==> config.mk <==
export PLATFORM = ihp-sg13g2
export DESIGN_NAME = slow_tick_timer
export DESIGN_NICKNAME = d
export VERILOG_FILES = /design/src/rtl/slow_tick_timer.sv
export SDC_FILE = /design/constraint.sdc
export NUM_CORES = 1
export LEC_CHECK = 0
export CELL_PAD_IN_SITES_DETAIL_PLACEMENT = 1
export CELL_PAD_IN_SITES_GLOBAL_PLACEMENT = 1
export CORE_AREA = 22 22 111 97
export DETAILED_ROUTE_END_ITERATION = 10
export DIE_AREA = 0 0 133 119
export DONT_BUFFER_PORTS = 1
export PLACE_DENSITY = 0.78
export SLEW_MARGIN = 0
export SYNTH_ARGS = -nofsm -noshare
export SYNTH_HDL_FRONTEND = slang
export SYNTH_SLANG_ARGS = --single-unit
==> constraint.sdc <==
create_clock -name clk_in -period 1.6 [get_ports clk_in]
set_input_delay 0.08 -clock clk_in [delete_from_list [all_inputs] [get_ports clk_in]]
set_output_delay 0.08 -clock clk_in [all_outputs]
set_load 0.005 [all_outputs]
==> src/rtl/slow_tick_timer.sv <==
// Countdown interval timer clocked by clk_in. It treats the divided slow clock as
// asynchronous data and counts its synchronised rising edges.
module slow_tick_timer #(
  parameter int CNT_W       = 16,
  parameter int SYNC_STAGES = 2
) (
  input  logic             clk_in,
  input  logic             rst,
  input  logic             slow_clk,
  input  logic             start,
  input  logic             pause,
  input  logic             abort,
  input  logic             auto_reload,
  input  logic [CNT_W-1:0] load_val,
  output logic [CNT_W-1:0] count,
  output logic             busy,
  output logic             paused,
  output logic             tick,
  output logic             expired
);

  localparam int ARM_MAX = SYNC_STAGES + 1;
  localparam int ARM_W   = $clog2(ARM_MAX + 1);
  localparam logic [ARM_W-1:0] ARM_DONE = ARM_W'(ARM_MAX);

  typedef enum logic [1:0] {
    ST_IDLE  = 2'd0,
    ST_RUN   = 2'd1,
    ST_PAUSE = 2'd2
  } state_t;

  logic [SYNC_STAGES-1:0] sync_r;
  logic                   prev_r;
  logic [ARM_W-1:0]       arm_cnt_r;
  logic                   armed_s;
  logic                   tick_s;
  logic                   load_zero_s;
  state_t                 state_r;
  state_t                 state_nxt_s;
  logic [CNT_W-1:0]       count_r;
  logic [CNT_W-1:0]       count_nxt_s;
  logic                   expired_r;
  logic                   expired_nxt_s;
  logic                   busy_r;
  logic                   paused_r;

  // Synchroniser chain plus one-cycle-delayed copy of its last stage
  always_ff @(posedge clk_in or posedge rst) begin
    if (rst) begin
      sync_r <= '0;
      prev_r <= 1'b0;
    end else begin
      sync_r <= {sync_r[SYNC_STAGES-2:0], slow_clk};
      prev_r <= sync_r[SYNC_STAGES-1];
    end
  end

  // Arm counter masks edges the chain fills with straight after reset release
  always_ff @(posedge clk_in or posedge rst) begin
    if (rst) begin
      arm_cnt_r <= '0;
    end else if (arm_cnt_r != ARM_DONE) begin
      arm_cnt_r <= arm_cnt_r + ARM_W'(1);
    end else begin
      arm_cnt_r <= arm_cnt_r;
    end
  end

  assign armed_s     = (arm_cnt_r == ARM_DONE);
  assign tick_s      = sync_r[SYNC_STAGES-1] & ~prev_r & armed_s;
  assign load_zero_s = (load_val == '0);

  // Next state and next count: abort > pause > start > tick
  always_comb begin
    state_nxt_s   = state_r;
    count_nxt_s   = count_r;
    expired_nxt_s = 1'b0;
    if (abort) begin
      state_nxt_s = ST_IDLE;
      count_nxt_s = '0;
    end else begin
      case (state_r)
        ST_IDLE: begin
          if (start && !load_zero_s) begin
            state_nxt_s = ST_RUN;
            count_nxt_s = load_val;
          end else begin
            state_nxt_s = ST_IDLE;
          end
        end
        ST_RUN: begin
          if (pause) begin
            state_nxt_s = ST_PAUSE;
          end else if (start) begin
            if (load_zero_s) begin
              state_nxt_s = ST_IDLE;
              count_nxt_s = '0;
            end else begin
              count_nxt_s = load_val;
            end
          end else if (tick_s) begin
            if (count_r > CNT_W'(1)) begin
              count_nxt_s = count_r - CNT_W'(1);
            end else begin
              expired_nxt_s = 1'b1;
              if (auto_reload && !load_zero_s) begin
                count_nxt_s = load_val;
              end else begin
                state_nxt_s = ST_IDLE;
                count_nxt_s = '0;
              end
            end
          end else begin
            count_nxt_s = count_r;
          end
        end
        ST_PAUSE: begin
          if (start) begin
            state_nxt_s = ST_RUN;
          end else begin
            state_nxt_s = ST_PAUSE;
          end
        end
        default: begin
          state_nxt_s = ST_IDLE;
          count_nxt_s = '0;
        end
      endcase
    end
  end

  // State, count and registered flag decodes
  always_ff @(posedge clk_in or posedge rst) begin
    if (rst) begin
      state_r   <= ST_IDLE;
      count_r   <= '0;
      expired_r <= 1'b0;
      busy_r    <= 1'b0;
      paused_r  <= 1'b0;
    end else begin
      state_r   <= state_nxt_s;
      count_r   <= count_nxt_s;
      expired_r <= expired_nxt_s;
      busy_r    <= (state_nxt_s != ST_IDLE);
      paused_r  <= (state_nxt_s == ST_PAUSE);
    end
  end

  assign count   = count_r;
  assign busy    = busy_r;
  assign paused  = paused_r;
  assign tick    = tick_s;
  assign expired = expired_r;

endmodule
# == After elaboration in Yosys (flattened, before gate mapping) ==
# Cells that the tools add are included.
# op_classes
add_sub_neg,2
order_cmp,1
n_eq_ne,9
muxes,25
bitwise,3
n_reduce_logical,7
# ops
op,n
$mux W16,8
$pmux W16 S3,1
$gt A16 B1 Y1 const B,1
$logic_not A16 Y1,1
$mux W2,8
$sub A16 B1 Y16 const B,1
$mux W1,7
$eq A2 B2 Y1 const B,3
$ne A3 B3 Y1 const B,2
$pmux W2 S3,1
$ne A2 B2 Y1 const B,2
$ne A4 B4 Y1 const B,1
$reduce_and A4 Y1,1
$add A2 B1 Y2 const B,1
$and A1 B1 Y1,2
$eq A2 B1 Y1 const B,1
$logic_and A1 B1 Y1,2
$logic_not A2 Y1,1
$reduce_bool A2 Y1,1
$logic_not A1 Y1,1
$not A1 Y1,1
# word_totals
register_bits,26
in_bits,23
out_inout_bits,20
elab_cells,55

# == Depth between registers and ports, before layout ==
# Gate-level depths: netlist of the first run.
# depth
depth_word,11
depth_mapped,8

# == Worst setup path after synthesis of the first run ==
# Ideal clock, no wire load.
# synth_path
path_kind,input-to-reg
startpoint,input port load_val[2]
endpoint,register count_r[0] (netlist: count[0])
setup_time_ns,0.129
arrival_ns,1.245
t_required_ns,1.471
slack_ns,0.225
path_stages,6
path_buffers,0
path_cell_list,nor4_2 -> nand4_1 -> a221oi_1 -> nor2b_2 -> mux2_2 -> o21ai_1
# synth_via
elab_chain_len,10
elab_cells_between_ends,14
# synth_rtl
element,line,source
start: declaration,14,"input logic [CNT_W-1:0] load_val,"
$logic_not A16 Y1 *,71,assign load_zero_s = (load_val == '0);
$logic_not A1 Y1,"84, 106",
$logic_and A1 B1 Y1,106,if (auto_reload && !load_zero_s) begin
$mux W16,106,
$mux W16,102,if (count_r > CNT_W'(1)) begin
$mux W16,101,end else if (tick_s) begin
$mux W16,94,end else if (start) begin
$mux W16,92,if (pause) begin
$pmux W16 S3,82,case (state_r)
$mux W16,78,if (abort) begin
end signal: assignment,142,count_r <= count_nxt_s;
end: declaration,40,logic [CNT_W-1:0] count_r;
# Every way passes the cells marked *; elsewhere a longest branch is shown, timed or not. The select of a mux whose other input is x is not followed.
# A chain may end at the register's enable or synchronous reset.

# == Final worst setup path of the first run ==
# layout_path
startpoint,register count_r[8] (netlist: count[8])
endpoint,register count_r[3] (netlist: count[3])
# layout_via
elab_chain_len,7
# layout_rtl
element,line
$gt A16 B1 Y1,102
$mux W16,102
$mux W16,101
$mux W16,94
$mux W16,92
$pmux W16 S3,82
$mux W16,78
# No other way between the ends. The select of a mux whose other input is x is not followed.

==> impl_results.md, run 1 <==
* Overall power of the completed layout at 1550 µW
* Length of routed wiring on Metal2 at 4080 µm
* Initial antenna violation count at 0
* Area contributors post-synth: sg13g2_dfrbpq_1 41%, sg13g2_o21ai_1 6.7%, sg13g2_a22oi_1 5.5%
* Core Footprint at 6380 µm²
* Leakage component of the power at 0.178 µW
* Gate count after technology mapping at 199
* Type of the worst setup path: flop to flop
* Element type at the critical path end: flop
* Count of different cell masters after synthesis at 33
* Antenna diode count at 0
* Path class of the lowest-slack min-delay path: input port to flop
* Vias per cell at 7.10
* Cell taking the most area after synthesis: sg13g2_dfrbpq_1
* Synth top area share at 41.4%
* H-tree levels at 2
* Routed wire per std cell at 33.8 µm
* Avg Synthesized Cell Area at 14.9 µm²
* CTS tree: done
* Shortest period the worst path allows at 1.50 ns
* Global-route congestion overflow total at 0
* DR iter-0 viols at 130
* # DRC at 0
* Metal4 wire length at 207 µm
* Final hold violation count at 0
* Synthesized Nets at 222
* IR drop worst, VDD at 5720 µV
* Top Ports at 43
* Compound-cell area share of the yosys netlist at 16.4%
* Area taken by flip-flops and latches at 1220 µm²
* Width of the die at 133 µm
* Dominant combinational cell family by area after synthesis: simple AND/OR/NAND/NOR gates
* Number of max-fanout violations in the final report at 0
* Total routing usage reported by global routing at 7.16%
* Run status: complete, no violations
* Setup violation total in the final timing report at 0
* CP arrival at 1.57 ns
* RSZ-0062 raised after global routing: no
* Number of detailed-route iterations in the first pass at 4
* Required time of the worst setup path at 1.68 ns
* Top FF cell, synth: sg13g2_dfrbpq_1
* Tcrit/Tclk final at 93.6%
* Leading cell types in the layout, fill and taps excluded: 29 x sg13g2_buf_1, 25 x sg13g2_dfrbpq_1, 22 x sg13g2_o21ai_1
* Part of the Yosys area used for sequential elements at 41.4%
* Xor/xnor share of the synthesized area at 4.42%
* Count of max-cap constraint violations at 0
* Total number of vias at 1,710
* Number of pins exceeding their max-slew limit in the final report at 0
* Ratio of cells with drive above 1 in the final layout at 8.30%
* Warning count from the yosys run at 1
* Max Freq at 668 MHz
* Placed wire-length estimate at 6490 µm
* Summed negative setup slack over all endpoints at 0 ns
* Number of CTS-inserted buffers at 5
* Startpoint type of the worst setup path: flop
* Die Y-Extent at 119 µm
* Number of nets at the end of the flow at 263
* Filler instances at 456
* R2r worst-path depth at 7
* Area of the die at 15,800 µm²
* Routed Metal3 length at 3860 µm
* Post-synthesis mux area share at 2.64%
* Simple-Gate Fraction of Synth Area at 30.1%
* Worst-path maximum fanout at 5
* Clock transition at the registers of the reported paths at 0.05 ns
* Setup clock skew after layout at 0.00319 ns
* Slew Limit Headroom at 83.7%
* Root cell of the clock tree: sg13g2_buf_4
* Number of cells traversed by the worst hold path at 2
* Insertion delay to the later sink of the worst-skew pair at 0.20 ns
* Maximum number of pins on one net before global-route repair at 10
* Power per cell area at 464 nW/µm²
* Area overhead of the layout relative to synthesis at 13.3%
* Number of tap cells inserted at 0
* Wire length of the first global-routing pass at 12,400 µm
* Maximum count of clock buffers along a single path at 2
* Measured slew at the worst slew-check pin at 0.409 ns
* Commonest non-fill, non-tap cell in the layout: sg13g2_buf_1
* Buffers on Ports at 0
* Final ANT Viol Nets at 0
* Multi-input logic area at 1610 µm²
* Number of synthesized register bits at 25
* Last weighted congestion value of the routability-driven placer at 0.510
* Post-synthesis cell area at 2960 µm²
* Number of global-route vias before repair at 1,745
* Number of clock sinks seen by CTS at 25
* Standard-cell rows at 19
* Initial core utilization at 46.4%
* WL final at 8150 µm
flip-flops by register name, summed over array words and instances (netlist names):
| name | flops |
|---|---|
| arm_cnt_r | 2 |
| busy | 1 |
| count | 16 |
| expired | 1 |
| paused | 1 |
| prev_r | 1 |
| state_r | 1 |
| sync_r | 2 |
area by class of cell:
| cell class | instances | share of cell area (%) |
|---|---|---|
| Clock inverter | 3 | 0.487 |
| Clock buffer | 5 | 2.16 |
| Inverter | 16 | 2.65 |
| Timing Repair Buffer | 38 | 10.2 |
| Multi-Input combinational cell | 154 | 47.9 |
| Sequential cell | 25 | 36.5 |
kinds of logic (layout without fill, tap and decap cells):
kind of cell,count (synthesis),count (layout)
AO/OA/AOI/OAI,49,49
XOR/XNOR,9,9
multiplexers,4,4
AND/OR/NAND/NOR,92,92
flip-flops,25,25
buffers and inverters,20,62
worst max-delay path, cell delays in order, from the launching register on:
cell,delay [ns]
sg13g2_dfrbpq_1,0.19
sg13g2_or4_1,0.21
sg13g2_or3_1,0.19
sg13g2_or4_1,0.26
sg13g2_o21ai_1,0.18
sg13g2_buf_2,0.14
sg13g2_nand3_1,0.09
sg13g2_a22oi_1,0.10
path summary, 6_finish.rpt:
check,slack (ns),start,end
worst max-delay path,0.10,count[8]$_DFFE_PP0P_,count[3]$_DFFE_PP0P_
worst min-delay path,0.01,load_val[11],count[11]$_DFFE_PP0P_
worst max register to register,0.10,count[8]$_DFFE_PP0P_,count[3]$_DFFE_PP0P_
worst min register to register,0.21,sync_r[1]$_DFF_PP0_,prev_r$_DFF_PP0_
max in group asynchronous,1.04,rst,count[7]$_DFFE_PP0P_
min in group asynchronous,0.26,rst,sync_r[0]$_DFF_PP0_
stage by stage:
stage	instances	worst slack [ns]	hold WS, ns	cell area [µm²]	utilization [%]
floorplan	199	0.225	0.112	2960	-
global placement	223	0.0199	0.113	3100	48.6
detailed placement	223	0.0485	0.113	3100	48.6
CTS	237	0.00972	0.00155	3290	51.6
global route	241	0.00539	0.00498	3350	52.6
finish	241	0.103	0.0115	3350	52.6
repair_timing:
| action | CTS | global route |
|---|---|---|
| gates resized for setup | 0 | 2 |
| hold buffers | 6 | 1 |
| setup buffers | 0 | 3 |
| setup endpoints to repair | 0 | 12 |
| hold endpoints to repair | 8 | 1 |
where the power goes:
part           internal, µW  switching (µW)
registers               904            31.4
clock network           121             145
logic                   146             207
total                  1170             384
cells in the mapped netlist, types with 2 or more instances:
library cell     count
sg13g2_a21oi_1       9
sg13g2_nand4_1       4
sg13g2_nand3b_1      3
sg13g2_nor2b_1       4
sg13g2_buf_4         2
sg13g2_nor2_1       16
sg13g2_nor3_1        7
sg13g2_a221oi_1      2
sg13g2_mux2_2        3
sg13g2_nand3_1       8
sg13g2_inv_1        15
sg13g2_xnor2_1       7
sg13g2_a22oi_1      15
sg13g2_dfrbpq_1     25
sg13g2_nand2b_1      8
sg13g2_or2_1         5
sg13g2_nand2_1      17
sg13g2_and2_1        2
sg13g2_o21ai_1      22
sg13g2_or4_1         3
sg13g2_xor2_1        2
sg13g2_nor4_2        4
sg13g2_nor4_1        6
per-layer routing:
metal / global-route usage [%] / share of wire, % / vias up
Metal1: - / - / 814
Metal2: 17.5 / 50 / 847
Metal3: 11.8 / 47 / 47
Metal4: 0 / 2.5 / 2
Metal5: 0 / 0.061 / -
Power figures use the tool's default switching activity.
==> inputs of run 2 (changes only) <==
CAP_MARGIN = 20   (was default)
CORE_AREA = 22 22 145 124   (was 22 22 111 97)
DIE_AREA = 0 0 167 146   (was 0 0 133 119)
PLACE_DENSITY = 0.45   (was 0.78)
==> run 2 against run 1 <==
  * Sequential cell count did not move
  * Global-route usage is 2.3 points lower
  * Highest routed layer is now Metal4
  * Count of clock-buffer cells in the layout did not move
  * Critical path depth unchanged
  * Non-clock buffer count is 3 higher
  * Critical path type unchanged
==> impl_results.md, run 2 (synthesized netlist as in run 1, its figures left out) <==
* Initial core utilization at 24.5% (-22 points)
* Element type at the critical path end: flop
* DR iter-0 viols at 44 (-66%)
* Routed wire per std cell at 35.6 µm (+5.4%)
* Ratio of cells with drive above 1 in the final layout at 8.20% (-0.10 points)
* Measured slew at the worst slew-check pin at 0.365 ns (-0.0448 ns)
* Maximum count of clock buffers along a single path at 2 (unchanged)
* Initial antenna violation count at 0 (unchanged)
* Number of detailed-route iterations in the first pass at 4 (unchanged)
* Number of pins exceeding their max-slew limit in the final report at 0 (unchanged)
* Slew Limit Headroom at 85.5% (+1.8 points)
* Worst-path maximum fanout at 4 (-1)
* CP arrival at 1.54 ns (-0.03 ns)
* Total number of vias at 1,586 (-7.3%)
* Filler instances at 905 (+98%)
* Metal4 wire length at 94 µm (-55%)
* Share of total power in sequential cells at 59.7% (-0.5 points)
* Switch share at 24.7% (+0.029 points)
* Cell Chain, Critical Path: or4_1 > or3_1 > or4_1 > o21ai_1 > buf_1 > a22oi_1 > o21ai_1
* IR drop worst, VDD at 3260 µV (-43%)
* Count of max-cap constraint violations at 0 (unchanged)
* Length of routed wiring on Metal2 at 4140 µm (+1.6%)
* Setup violation total in the final timing report at 0 (unchanged)
* Die Y-Extent at 146 µm (+23%)
* Clock transition at the registers of the reported paths at 0.05 ns (about the same)
* Net switching power at 387 µW (+0.79%)
* CTS tree: done
* Startpoint type of the worst setup path: flop
* Power share of the clock group at 17.4% (+0.3 points)
* Number of cells traversed by the worst hold path at 2 (unchanged)
* Worst Setup Slack, final at 0.122 ns (+0.0200 ns)
* Setup slack at placement at -0.0263 ns (-0.0748 ns)
* Commonest non-fill, non-tap cell in the layout: sg13g2_buf_1
* Leading cell types in the layout, fill and taps excluded: 29 x sg13g2_buf_1, 25 x sg13g2_dfrbpq_1, 22 x sg13g2_o21ai_1
* Final ANT Viol Nets at 0 (unchanged)
* Shortest period the worst path allows at 1.48 ns (-0.0200 ns)
* Final standard cell utilization of the core at 28.1% (-24 points)
* Number of global-route vias before repair at 1,747 (+0.11%)
* Number of tap cells inserted at 0 (unchanged)
* Logic gate share of total power at 22.9% (+0.2 points)
* Last weighted congestion value of the routability-driven placer at 0.507 (-0.71%)
* Slowest stage cell on the critical path: sg13g2_or4_1
* Type of the worst setup path: flop to flop
* Required time of the worst setup path at 1.66 ns (-0.02 ns)
* Area of the die at 24,400 µm² (+54%)
* Number of flip-flops in the largest register at 16 (unchanged)
* RSZ-0062 raised after global routing: no
* Largest stage delay, worst path at 0.26 ns (about the same)
* H-tree levels at 2 (unchanged)
* Leakage component of the power at 0.533 µW (+200%)
* Max Freq at 677 MHz (+1.4%)
* Root cell of the clock tree: sg13g2_buf_4
* Wire length of the first global-routing pass at 12,800 µm (+3.2%)
* Number of CTS-inserted buffers at 5 (unchanged)
* Tcrit/Tclk final at 92.3% (-1.2 points)
* Buffers on Ports at 0 (unchanged)
* Antenna diode count at 0 (unchanged)
* Width of the die at 167 µm (+26%)
* # DRC at 0 (unchanged)
* Final hold violation count at 0 (unchanged)
* Standard-cell rows at 26 (+7)
* Path class of the lowest-slack min-delay path: input port to flop
* Cell-internal power at 1180 µW (+0.60%)
* Run status: complete, no violations
* Vias per cell at 6.50 (-8.4%)
* WL final at 8690 µm (+6.7%)
* Global-route congestion overflow total at 0 (unchanged)
* Number of nets at the end of the flow at 266 (+1.1%)
* Setup clock skew after layout at 0.00431 ns (+0.00112 ns)
* Insertion delay to the later sink of the worst-skew pair at 0.20 ns (about the same)
* Number of max-fanout violations in the final report at 0 (unchanged)
* Power per cell area at 461 nW/µm² (-0.68%)
* Routed Metal3 length at 4450 µm (+16%)
* Total routing usage reported by global routing at 4.85% (-2.3 points)
* Core Footprint at 12,100 µm² (+89%)
* Placed wire-length estimate at 7080 µm (+9.2%)
* Area overhead of the layout relative to synthesis at 14.8%
* R2r worst-path depth at 7 (unchanged)
* Maximum number of pins on one net before global-route repair at 10 (unchanged)
* Top Ports at 43 (unchanged)
* Number of clock sinks seen by CTS at 25 (unchanged)
==> run 2: cell count changes in the layout (fill, tap and decap cells not counted) <==
cell	delta
sg13g2_buf_8	+1
sg13g2_nor4_2	-1
sg13g2_dlygate4sd3_1	+2
sg13g2_nor4_1	+1
==> run 2: metrics by stage <==
step / cells / area [µm²] / hold WS, ns / setup TNS, ns / total power [µW]
after floorplan: 199 / 2960 / 0.112 / 0 / 1170
after detailed placement: 224 / 3130 / 0.112 / -0.0682 / 1280
after global routing: 244 / 3400 / 0.0118 / 0 / 1640
after global placement: 224 / 3130 / 0.112 / -0.136 / 1290
after CTS: 242 / 3370 / 0.00270 / 0 / 1580
final: 244 / 3400 / 0.00782 / 0 / 1570
==> run 2: critical path, delay by kind of cell, from the launching register on <==
kind / cells / cell delay, ns
AO/OA/AOI/OAI: 3 / 0.35
flip-flops: 1 / 0.23
AND/OR/NAND/NOR: 3 / 0.63
buffers and inverters: 1 / 0.13
==> run 2: worst paths after layout <==
kind | from | slack [ns] | end
max | count[11]$_DFFE_PP0P_ | 0.12 | count[2]$_DFFE_PP0P_
min | load_val[11] | 0.008 | count[11]$_DFFE_PP0P_
min in group asynchronous | rst | 0.25 | count[15]$_DFFE_PP0P_
max in group asynchronous | rst | 1.05 | count[9]$_DFFE_PP0P_
min reg2reg | sync_r[0]$_DFF_PP0_ | 0.20 | sync_r[1]$_DFF_PP0_
max reg2reg | count[11]$_DFFE_PP0P_ | 0.12 | count[2]$_DFFE_PP0P_
==> run 2: area by class of cell <==
cell class / count / area, µm² / share of cell area (%)
Multi-Input combinational cell: 154 / 1600 / 47.0
Sequential cell: 25 / 1220 / 36.0
Timing Repair Buffer: 41 / 399 / 11.7
Inverter: 16 / 88.9 / 2.62
Clock buffer: 5 / 72.6 / 2.14
Clock inverter: 3 / 16.3 / 0.481
==> run 2: what timing repair did <==
action,in CTS,in global routing
hold endpoints to repair,11,0
hold buffers,9,0
pin swaps,1,2
setup endpoints to repair,3,7
setup buffers,1,2
gates resized for setup,0,1
==> run 2: power by group through the flow <==
| stage | logic, µW | registers, µW | clock network, µW |
|---|---|---|---|
| finish | 358 | 934 | 273 |
| floorplan | 216 | 952 | 0 |
| detailed placement | 337 | 946 | 0 |
| global placement | 342 | 945 | 0 |
| global route | 398 | 940 | 304 |
| CTS | 356 | 934 | 286 |
==> run 2: per-layer routing <==
metal	share of wire, %	global-route usage, %
Metal2	48	10.6
Metal3	51	8.96
Metal4	1.1	0
Metal5	0	0
==> inputs of run 3 (changes only) <==
ABC_AREA = 1   (was default)
CORE_AREA = 22 22 119 103   (was 22 22 145 124)
DIE_AREA = 0 0 141 125   (was 0 0 167 146)
PLACE_DENSITY = 0.8   (was 0.45)
SKIP_CTS_REPAIR_TIMING = 1   (was default)
==> run 3 against run 2 <==
  * Final cell count rose by 31%
  * Synthesized cell count is 50% higher
  * Largest cell class unchanged
  * Count of clock-buffer cells in the layout did not move
  * Hold slack gained 0.024 ns
  * Largest power group unchanged
==> impl_results.md, run 3 <==
* Global-route congestion overflow total at 0 (unchanged)
* Required time of the worst setup path at 1.69 ns (+0.03 ns)
* Ratio of cells with drive above 1 in the final layout at 13.4% (+5.2 points)
* Path class of the lowest-slack min-delay path: input port to flop
* Part of the Yosys area used for sequential elements at 35.5% (-5.9 points)
* Run status: complete, no violations
* Max Freq at 703 MHz (+3.8%)
* Commonest non-fill, non-tap cell in the layout: sg13g2_nand2_1
* Number of clock sinks seen by CTS at 25 (unchanged)
* Power per cell area at 443 nW/µm² (-3.8%)
* Metal3 Resource Use GR at 9.93% (+0.97 points)
* Placed wire-length estimate at 6300 µm (-11%)
* Slew Limit Headroom at 90.6% (+5.1 points)
* Most repeated cell in the gate-level netlist after synthesis: sg13g2_nand2_1
* Final standard cell utilization of the core at 46.8% (+19 points)
* CP arrival at 1.51 ns (-0.03 ns)
* Number of pins exceeding their max-slew limit in the final report at 0 (unchanged)
* Clock transition at the registers of the reported paths at 0.05 ns (about the same)
* Summed negative setup slack over all endpoints at 0 ns (unchanged)
* Top Ports at 43 (unchanged)
* Total routing usage reported by global routing at 6.15% (+1.3 points)
* Number of flip-flops in the largest register at 16 (unchanged)
* Measured slew at the worst slew-check pin at 0.236 ns (-0.128 ns)
* Area contributors post-synth: sg13g2_dfrbpq_1 35%, sg13g2_nand2_1 31%, sg13g2_nand2_2 7.6%
* Fraction of Metal2 tracks used by global routing at 15.3% (+4.7 points)
* Most used standard cells in the synthesized netlist: 146 x sg13g2_nand2_1, 25 x sg13g2_dfrbpq_1, 24 x sg13g2_nand2_2
* Tcrit/Tclk final at 88.9% (-3.4 points)
* RSZ-0062 raised after global routing: no
* Count of different cell masters after synthesis at 22 (-33%)
* Top FF cell, synth: sg13g2_dfrbpq_1
* Metal4 track demand over resource in global routing at 0% (unchanged)
* Antenna diode count at 0 (unchanged)
* H-tree levels at 2 (unchanged)
* Warning count from the yosys run at 1 (unchanged)
* Insertion delay to the later sink of the worst-skew pair at 0.20 ns (about the same)
* CTS tree: done
* IR drop worst, VDD at 4990 µV (+53%)
* Leading cell types in the layout, fill and taps excluded: 146 x sg13g2_nand2_1, 26 x sg13g2_inv_1, 25 x sg13g2_dfrbpq_1
* # DRC at 0 (unchanged)
* Element type at the critical path end: flop
* Maximum number of pins on one net before global-route repair at 9 (-1)
* Count of max-cap constraint violations at 0 (unchanged)
* Initial core utilization at 45.1% (+21 points)
* Final ANT Viol Nets at 0 (unchanged)
* Setup violation total in the final timing report at 0 (unchanged)
* Leakage component of the power at 0.231 µW (-57%)
* Width of the die at 141 µm (-16%)
* Standard-cell rows at 21 (-19%)
* Worst-path maximum fanout at 6 (+2)
* Shortest period the worst path allows at 1.42 ns (-0.0546 ns)
* WL final at 7620 µm (-12%)
* Area overhead of the layout relative to synthesis at 3.83%
* Setup clock skew after layout at 0.00473 ns (+0.000418 ns)
* Gate count after technology mapping at 299 (+50%)
* Final hold violation count at 0 (unchanged)
* Root cell of the clock tree: sg13g2_buf_4
* Number of CTS-inserted buffers at 5 (unchanged)
* Maximum count of clock buffers along a single path at 2 (unchanged)
* Number of synthesized register bits at 25 (unchanged)
* Type of the worst setup path: flop to flop
* Number of nets at the end of the flow at 342 (+29%)
* DR iter-0 viols at 77 (+75%)
* Number of tap cells inserted at 0 (unchanged)
* Last weighted congestion value of the routability-driven placer at 0.483 (-4.7%)
* Synth top area share at 35.5% (-5.9 points)
* Wire length of the first global-routing pass at 12,100 µm (-5.7%)
* Number of global-route vias before repair at 1,891 (+8.2%)
* Number of max-fanout violations in the final report at 0 (unchanged)
* Buffers on Ports at 0 (unchanged)
* Initial antenna violation count at 0 (unchanged)
* Cell taking the most area after synthesis: sg13g2_dfrbpq_1
* Startpoint type of the worst setup path: flop
* Avg Synthesized Cell Area at 11.6 µm² (-22%)
* Synthesized Nets at 322 (+45%)
* Number of detailed-route iterations in the first pass at 4 (unchanged)
* GRT busiest layer: Metal2
* Routed wire per std cell at 23.8 µm (-33%)
* Vias per cell at 5.55 (-15%)
* Area of the die at 17,600 µm² (-28%)
* Post-synthesis cell area at 3450 µm² (+17%)
* Core Footprint at 7660 µm² (-37%)
* Total number of vias at 1,776 (+12%)
* Die Y-Extent at 125 µm (-14%)
-- run 3: changes by cell type after synthesis, moves of 8 or more --
cell            before  now
sg13g2_nand2_1      17  146
sg13g2_a22oi_1      15    0
sg13g2_nand2_2       0   24
sg13g2_inv_1        15   23
sg13g2_o21ai_1      22    9
-- run 3: report_power, final --
part           switching (µW)  internal (µW)  total (µW)
registers                46.5            908         955
clock network             151            122         273
logic                     229            132         361
total                     427           1160        1590
-- run 3: cell families (layout without fill, tap and decap cells) --
family          Yosys count  in the layout  synth area share, %
buf+inv                  33             54                 7.83
xor+xnor                  1              1                0.420
compound gates           12             12                 3.15
flops                    25             25                 35.5
simple gates            228            228                 53.2
-- run 3: cell type report --
type                    instances  area (µm²)
clock buffers                   5        72.6
inverters                      26         147
clock inverters                 3        16.3
fillers                       612        4070
flip-flops and latches         25        1220
multi-input cells             241        1960
repair buffers                 20         163
-- run 3: critical path, cell delays in order (launching register included) --
cell,delay [ns]
sg13g2_dfrbpq_1,0.22
sg13g2_nor2_2,0.11
sg13g2_nand2_2,0.08
sg13g2_nor2_2,0.12
sg13g2_nor2b_2,0.18
sg13g2_nand3_1,0.10
sg13g2_nand2_2,0.07
sg13g2_buf_2,0.13
sg13g2_nand2_1,0.07
sg13g2_nand2_1,0.05
sg13g2_nand2_1,0.05
sg13g2_nand2_1,0.05
sg13g2_nand2_1,0.05
sg13g2_nand2_1,0.04
-- run 3: metrics by stage --
| stage | worst slack, ns | total power (µW) | hold slack (ns) | instance area [µm²] | instances |
|---|---|---|---|---|---|
| floorplan | 0.440 | 1240 | 0.112 | 3450 | 299 |
| global placement | 0.183 | 1310 | 0.112 | 3460 | 309 |
| detailed placement | 0.110 | 1330 | 0.112 | 3460 | 309 |
| CTS | 0.0863 | 1610 | -0.101 | 3550 | 317 |
| global route | 0.0233 | 1680 | 0.0250 | 3590 | 320 |
| finish | 0.177 | 1590 | 0.0323 | 3590 | 320 |
-- run 3: routing by layer --
| layer | up-vias | wire [µm] | part of all wire, % |
|---|---|---|---|
| Metal1 | 971 | - | - |
| Metal4 | 0 | 98 | 1.3 |
| Metal2 | 793 | 4080 | 54 |
| Metal5 | - | 0 | 0 |
| Metal3 | 12 | 3440 | 45 |
-- run 3: path summary, 6_finish.rpt --
kind	start	to	slack (ns)	cells past startpoint
min	abort	count[15]$_DFFE_PP0P_	0.03	3
min reg2reg	sync_r[0]$_DFF_PP0_	sync_r[1]$_DFF_PP0_	0.20	0
max	count[2]$_DFFE_PP0P_	count[11]$_DFFE_PP0P_	0.18	13
min in group asynchronous	rst	count[3]$_DFFE_PP0P_	0.07	1
max in group asynchronous	rst	expired$_DFF_PP0_	1.01	3
max reg2reg	count[2]$_DFFE_PP0P_	count[11]$_DFFE_PP0P_	0.18	13
